`src/rtl/barrel_shifter_pipe.sv`:
```
// Pipelined SLL/SRL/SRA/ROL/ROR, one log2(WIDTH) stage per amount bit; latency AMT_W cycles, 1 beat/cycle.
// Backpressure: a held result (out_valid & ~out_ready) freezes every stage and drops in_ready in the same cycle.
module barrel_shifter_pipe #(
  parameter int WIDTH = 8,
  localparam int AMT_W = $clog2(WIDTH)
) (
  input  logic             clk,
  input  logic             reset,
  input  logic             in_valid,
  output logic             in_ready,
  input  logic [WIDTH-1:0] in_data,
  input  logic [AMT_W-1:0] in_amt,
  input  logic [2:0]       in_mode,
  output logic             out_valid,
  input  logic             out_ready,
  output logic [WIDTH-1:0] out_data
);

  if (WIDTH < 2 || (WIDTH & (WIDTH - 1)) != 0) begin : g_bad_width
    $error("barrel_shifter_pipe: WIDTH must be a power of two >= 2");
  end

  // sign is the operand MSB taken at the input so SRA fill never depends on intermediate data
  typedef struct packed {
    logic             vld;
    logic             sign;
    logic [2:0]       mode;
    logic [AMT_W-1:0] amt;
    logic [WIDTH-1:0] dat;
  } stage_t;

  stage_t stage_q [AMT_W];
  stage_t stage_d [AMT_W];
  logic   stall;

  function automatic logic [WIDTH-1:0] shift_by(input logic [WIDTH-1:0] d,
                                                input logic [2:0]       mode,
                                                input logic             sign,
                                                input int               k);
    int sh;
    sh = 1 << k;
    case (mode)
      3'b000:  shift_by = d << sh;
      3'b001:  shift_by = d >> sh;
      3'b010:  shift_by = (d >> sh) | (sign ? ~({WIDTH{1'b1}} >> sh) : {WIDTH{1'b0}});
      3'b011:  shift_by = (d << sh) | (d >> (WIDTH - sh));
      3'b100:  shift_by = (d >> sh) | (d << (WIDTH - sh));
      default: shift_by = d;
    endcase
  endfunction

  assign stall     = stage_q[AMT_W-1].vld & ~out_ready;
  assign in_ready  = ~stall;
  assign out_valid = stage_q[AMT_W-1].vld;
  assign out_data  = stage_q[AMT_W-1].dat;

  always_comb begin
    for (int k = 0; k < AMT_W; k++) begin
      stage_d[k] = stage_q[k];
    end
    if (!stall) begin
      stage_d[0].vld  = in_valid;
      stage_d[0].sign = in_data[WIDTH-1];
      stage_d[0].mode = in_mode;
      stage_d[0].amt  = in_amt;
      stage_d[0].dat  = in_amt[0] ? shift_by(in_data, in_mode, in_data[WIDTH-1], 0) : in_data;
      for (int k = 1; k < AMT_W; k++) begin
        stage_d[k] = stage_q[k-1];
        if (stage_q[k-1].amt[k]) begin
          stage_d[k].dat = shift_by(stage_q[k-1].dat, stage_q[k-1].mode, stage_q[k-1].sign, k);
        end
      end
    end
  end

  always_ff @(posedge clk) begin
    if (reset) begin
      for (int k = 0; k < AMT_W; k++) begin
        stage_q[k] <= '0;
      end
    end else begin
      for (int k = 0; k < AMT_W; k++) begin
        stage_q[k] <= stage_d[k];
      end
    end
  end

endmodule

```
`config.mk`:
```
export PLATFORM = asap7
export DESIGN_NAME = barrel_shifter_pipe
export DESIGN_NICKNAME = d
export VERILOG_FILES = /design/src/rtl/barrel_shifter_pipe.sv
export SDC_FILE = /design/constraint.sdc
export NUM_CORES = 1
export LEC_CHECK = 0
export BUFFER_PORTS_ARGS = -buffer_cell BUFx2_ASAP7_75t_R
export CORE_UTILIZATION = 50
export CORNER = WC
export CTS_CLUSTER_SIZE = 10
export DETAILED_ROUTE_END_ITERATION = 6
export HOLD_SLACK_MARGIN = 12.0
export MAX_ROUTING_LAYER = M5
export PLACE_DENSITY = 0.71
export SYNTH_ARGS = -nofsm -noshare
export SYNTH_HDL_FRONTEND = slang
export SYNTH_SLANG_ARGS = --single-unit
```
`constraint.sdc`:
```
# times in ps, capacitances in fF
create_clock -name clk -period 740 [get_ports clk]
set_input_delay 185 -clock clk [delete_from_list [all_inputs] [get_ports clk]]
set_output_delay 185 -clock clk [all_outputs]
set_load 0.5 [all_outputs]
```
After elaboration in Yosys (flattened, before gate mapping):

Memory sizes are Yosys's and may differ from the RTL's.
Cells that the tools add are included.

* equal/unequal tests: 12
* muxes and demuxes: 16
* bitwise logic cells: 14
* reductions and logical operators: 4

Operators with widths (count)
* 8-bit case mux with 5 select lines: 2
* 16-bit two-way mux: 3
* 48-bit two-way mux: 1
* 8-bit two-way mux: 6
* 8-bit case mux with 4 select lines: 1
* 3-bit by 2-bit == test with 1-bit output (second input constant): 6
* 4-bit by 8-bit OR with 8-bit output: 2
* 6-bit by 8-bit OR with 8-bit output: 2
* 7-bit by 8-bit OR with 8-bit output: 2
* 3-bit by 1-bit == test with 1-bit output (second input constant): 3
* 3-bit == test (second input constant): 3
* 3-bit zero test: 3
* 8-bit by 1-bit OR with 8-bit output: 1
* 8-bit by 2-bit OR with 8-bit output: 1
* 1-bit two-way mux: 3
* 1-bit OR: 3
* 1-bit inverter: 2
* 2-bit OR reduction: 1
* 1-bit bitwise AND: 1

* register bits: 0
* bits in writable memories: 48
* input port bits: 18
* output and inout bits: 10
* word-level logic and storage cells: 47
* memories: 1

Memory list
* stage_q: words 3, width 16, rd ports 3, clocked after Yosys merged registers in 0, wr ports 3, RTL line 32 `stage_t stage_q [AMT_W];`

Logic depth before layout (Yosys ltp):

Gate-level depths: netlist (run 1).

* depth in word-level cells: 6
* depth in mapped cells: 8
* depth with buffers taken out: 5

Worst setup path before layout (run 1):

Ideal clock, no wire load.

* path kind: input -> output
* start: input port out_ready
* end: output port in_ready
* data arrival time: 294.3 ps
* required time: 555.0 ps
* slack: 260.7 ps
* stages: 3
* path buffers: 1
* cell sequence: NOR2x1 -> INVx1 -> BUFx2

* cells in the longest elaborated chain, start to end: 3

Ends and longest elaborated chain
* from (decl): RTL line 15 `input logic out_ready,`
* 1-bit inverter: RTL line 52 `assign stall = stage_q[AMT_W-1].vld & ~out_ready;`
* 1-bit bitwise AND: RTL line 52
* 1-bit inverter: RTL line 53 `assign in_ready = ~stall;`
* to (decl): RTL line 10 `output logic in_ready,`

Every way passes these cells.

Final worst setup path (run 1):

Same ends and word-level chain as after synthesis.

==> reports/qor.csv, run 1 <==
metric,value,unit
p_per_area,2990,nW/um^2
largest_registers,stage_q x38,
grt-ovfl-total,0,
clock.fmax,1840,MHz
largest_reg_flops,38,
drc,0,
cts_tree,done,
rows,31,
clock_sinks,38,
final_common_cell,DFFHQNx1,
gr-usage-all-layers,8.98,%
clk_path_buf_depth,2,
vias_per_cell,6.76,
ir_drop,657,uV
cts_buffers,5,
grt_max_degree,48,
synth_cell_types,29,
status,finished clean,
finalMaxSlewViolations,0,
start_util,51.6,%
grt_pass1_wl,1020,um
nets,319,
endpoint_kind,output pin,
area_growth,1.31,%
ys_dominant_reg_cell,DFFHQNx1,
drt_wl_total,607,um
die_h,10.6,um
dieWidth,10.6,um
avgSynthCellArea,0.118,um^2
htreeDepth,2,
dr.pass1.iters,3,
synthArstFlopShare,0,%
start_kind,input port,
yosysWarnings,2,
min_period,543,ps
coreArea,71.4,um^2
port_buffers,27,
p_leak,401,nW
gp_congestion,0.579,
cts_resized,0,
skew,8.79,ps
rsz0062_at_grt,false,
setup_viol,0,
fin_tns_setup,0,ps
worstMarginPinSlew,202,ps
clk_latency,81,ps
syn_inst,311,
path_class,in2out,
diodes,0,
cts_setup_buffers,0,
hold_class,reg2reg,
dieArea,112,um^2
ant_nets,0,
fin_crit_sh,73.4,%
drt_iter0_drc,72,
required,555,ps
finalHoldViolations,0,
clk_transition_reported_paths,59,ps
cp.arrival,358,ps
whs,81.0,ps
cts-root-buf,BUFx2,
cp_max_fo,27,
num_vias,2459,
netlist_area,36.8,um^2
postCtsHoldBufs,0,
max_slew_margin,36.9,%
layout-drive-gt1-share,33.8,%
grt_pass1_vias,2251,
layout_common_cells,"38 x DFFHQNx1, 33 x BUFx2, 32 x AO21x1",
dp_hpwl,458,um
post_drt_wl_per_cell,1.67,um
regMostFlops,stage_q,
ios,28,
syn_nets,329,
synth-seq-cells,38,
maxCapViolCount,0,
yosysSeqAreaShare,30.1,%
[area by class of cell]
type / count / area, um^2
Fill cell: 394 / 34.1
Multi-Input combinational cell: 198 / 20.4
Sequential cell: 38 / 11.1
Timing Repair Buffer: 29 / 2.13
Tap cell: 62 / 1.81
Inverter: 29 / 1.30
Clock buffer: 5 / 0.365
Clock inverter: 3 / 0.248
[power breakdown]
group	switching (mW)	internal (mW)	total, mW	leakage [nW]
Sequential	0.00418	0.0525	0.0568	106
Combinational	0.0135	0.0169	0.0308	287
Clock	0.0169	0.00715	0.0240	8.60
Total	0.0346	0.0766	0.112	401
[stage by stage]
step	total power, mW	instance area (um^2)	cells	setup WS (ps)	utilization [%]
finish	0.112	37.3	364	197	52.2
detailed placement	0.0895	36.7	356	195	51.4
global route	0.116	37.3	364	178	52.2
floorplan	0.0882	36.8	311	261	-
global placement	0.0893	36.7	356	198	51.4
CTS	0.112	37.3	364	195	52.2
[synth_stat cells (all sizes together), types with 3 or more instances]
cell / n / share of area, %
AO21: 32 / 7.6
DFFHQN: 38 / 30
OR3: 25 / 5.9
XOR2: 3 / 1.3
AO221: 4 / 1.6
XNOR2: 3 / 1.3
OA21: 16 / 4.4
OA211: 23 / 7.3
OAI21: 4 / 1.3
NOR2: 5 / 1.2
INV: 29 / 3.5
NOR3: 3 / 1.3
AND4: 6 / 1.7
AOI211: 8 / 3.8
BUF: 46 / 11
NAND2: 19 / 4.5
AND2: 12 / 3.0
OR2: 7 / 1.7
AO32: 3 / 0.95
AOI21: 6 / 1.9
AND3: 18 / 4.3
[cells by family (layout without fill, tap and decap cells)]
logic type	after synthesis	after routing	share of synthesized area (%)
AO/OA/AOI/OAI	96	96	28.8
AND/OR/NAND/NOR	96	96	23.8
buffers and inverters	75	66	14.6
flip-flops	38	38	30.1
XOR/XNOR	6	6	2.65
[final timing paths]
path             startpoint             end  slack (ps)  cells past startpoint
max               out_ready        in_ready         197                      4
min reg2reg  stage_q[0][31]  stage_q[0][47]          81                      1
min          stage_q[0][31]  stage_q[0][47]          81                      1
max reg2reg  stage_q[0][13]  stage_q[0][17]         312                      5
[layer usage]
layer,global-route usage (%),wire [um]
M2,15.4,254
M3,14.6,305
M4,1.46,35
M5,1.75,13
M6,-,0
M7,-,0
[critical path, stage by stage]
cell    delay (ps)
BUFx2           27
NOR2x1          23
INVx2           68
BUFx2           54
Power figures use the tool's default switching activity.
==> run 2, diff against run 1 <==
PLACE_DENSITY = 0.74   (was 0.71)
clock period = 460 ps   (was 740 ps; I/O delays follow)
==> run 2 against run 1 <==
Clock skew shrank 0.81 ps. Combinational power grew 62%. Highest routed layer unchanged. Sequential share of layout area shrank 0.42 points.
==> reports/qor.csv, run 2 (synthesis results as in run 1) <==
metric,value,unit
status,finished clean,
rr_endpoint,stage_q[0][21],
skew,7.98,ps
setup_viol,0,
power,0.185,mW
fin_cells,368,
hold_start,reset,
gp_congestion,0.559,
finalHoldViolations,0,
cts_buffers,5,
htreeDepth,2,
grt_pass1_wl,984,um
rsz0062_at_grt,false,
hold_class,in2reg,
grt_max_degree,48,
drt-m2-wl,235,um
reg2regPathDepth,5,
post_drt_wl_per_cell,1.62,um
drt_wl_total,595,um
regMostFlops,stage_q,
dieWidth,10.6,um
dpl.cell_count,360,
ir_drop,1030,uV
maxCapViolCount,0,
cp_slowest_cell,DFFHQNx1,
start_kind,register,
wl_m4,40,um
cts_setup_buffers,0,
path_buf_inv,2,
max_slew_margin,58.0,%
dr.pass1.iters,3,
clock_sinks,38,
finalMaxSlewViolations,0,
required,345,ps
coreArea,71.4,um^2
cp_top_family,flip-flops,
start_util,51.6,%
p_leak,413,nW
drt_iter0_drc,69,
postCtsHoldBufs,0,
layout_common_cells,"38 x DFFHQNx1, 37 x BUFx2, 32 x AO21x1",
ant_nets,0,
largest_registers,stage_q x38,
grt_pass1_vias,2188,
num_vias,2417,
clk_latency,79,ps
wl_m3,309,um
cts_resized,0,
reg2reg_from,stage_q[0][11],
cp.arrival,322,ps
diodes,0,
final_common_cell,DFFHQNx1,
nets,323,
die_h,10.6,um
highest_layer,M5,
largest_reg_flops,38,
path_cells,NOR2x1 > INVx2 > BUFx2,
fin_tns_setup,0,ps
grt-ovfl-total,0,
dp_hpwl,463,um
layout-drive-gt1-share,34.6,%
port_buffers,27,
whs_path_depth,2,
worstMarginPinSlew,135,ps
endpoint_kind,output pin,
vias_per_cell,6.57,
cp_max_fo,15,
ios,28,
ff2ff_setup_slack,78,ps
clk_transition_reported_paths,55,ps
rows,31,
cts_tree,done,
path_class,reg2out,
clock.fmax,2290,MHz
fin_crit_sh,94.9,%
gr-usage-all-layers,8.73,%
area_growth,2.77,%
clk_path_buf_depth,2,
dieArea,112,um^2
cts-root-buf,BUFx2,
cp_slowest_stage_delay,108,ps
min_period,437,ps
whs_endpoint,stage_q[0][36],
drc,0,
p_per_area,4900,nW/um^2
[run 2: metrics by stage]
stage          area (um^2)  hold slack (ps)  util (%)  setup slack, ps
6_report              37.8             65.9      53.0             23.3
5_1_grt               37.8             62.6      53.0             5.78
4_1_cts               37.8             65.4      53.0             20.2
3_5_place_dp          37.1             82.9      51.9             45.1
3_3_place_gp          37.1             81.0      51.9             53.3
2_1_floorplan         36.8             80.4         -             92.0
[run 2: report_power, final]
group / switching (mW) / total (mW) / internal (mW)
sequential: 0.00622 / 0.0908 / 0.0845
combinational: 0.0221 / 0.0499 / 0.0275
clock: 0.0241 / 0.0446 / 0.0205
[run 2: worst max path at each step]
stage	start	slack [ps]	end	depth (start not counted)
6_report	stage_q[0][47]	23	in_ready	3
3_3_place_gp	in_mode[1]	53	stage_q[0][1]	6
5_1_grt	stage_q[0][47]	6	in_ready	3
2_1_floorplan	in_mode[0]	92	stage_q[0][1]	7
4_1_cts	stage_q[0][47]	20	in_ready	3
3_5_place_dp	in_mode[1]	45	stage_q[0][0]	6
[run 2: cell type report]
type / count / area [um^2]
clock buffer: 8 / 0.758
fill: 392 / 33.6
inverter: 29 / 1.30
multi-input combinational: 198 / 20.4
sequential: 38 / 11.1
tap: 62 / 1.81
timing repair buffer: 33 / 2.52
[run 2: worst reg2reg max path: stages (launching register included)]
cell and delay, ps:
DFFHQNx1 140, XNOR2x2 80, OR3x1 45, AND2x2 31, AO32x1 47, AOI21x1 19
[run 2: per-layer routing]
| metal | vias up | track usage, % |
|---|---|---|
| M7 | - | - |
| M6 | 0 | - |
| M5 | 0 | 1.75 |
| M4 | 14 | 1.86 |
| M3 | 99 | 14.6 |
| M2 | 1260 | 14.1 |
| M1 | 1044 | - |
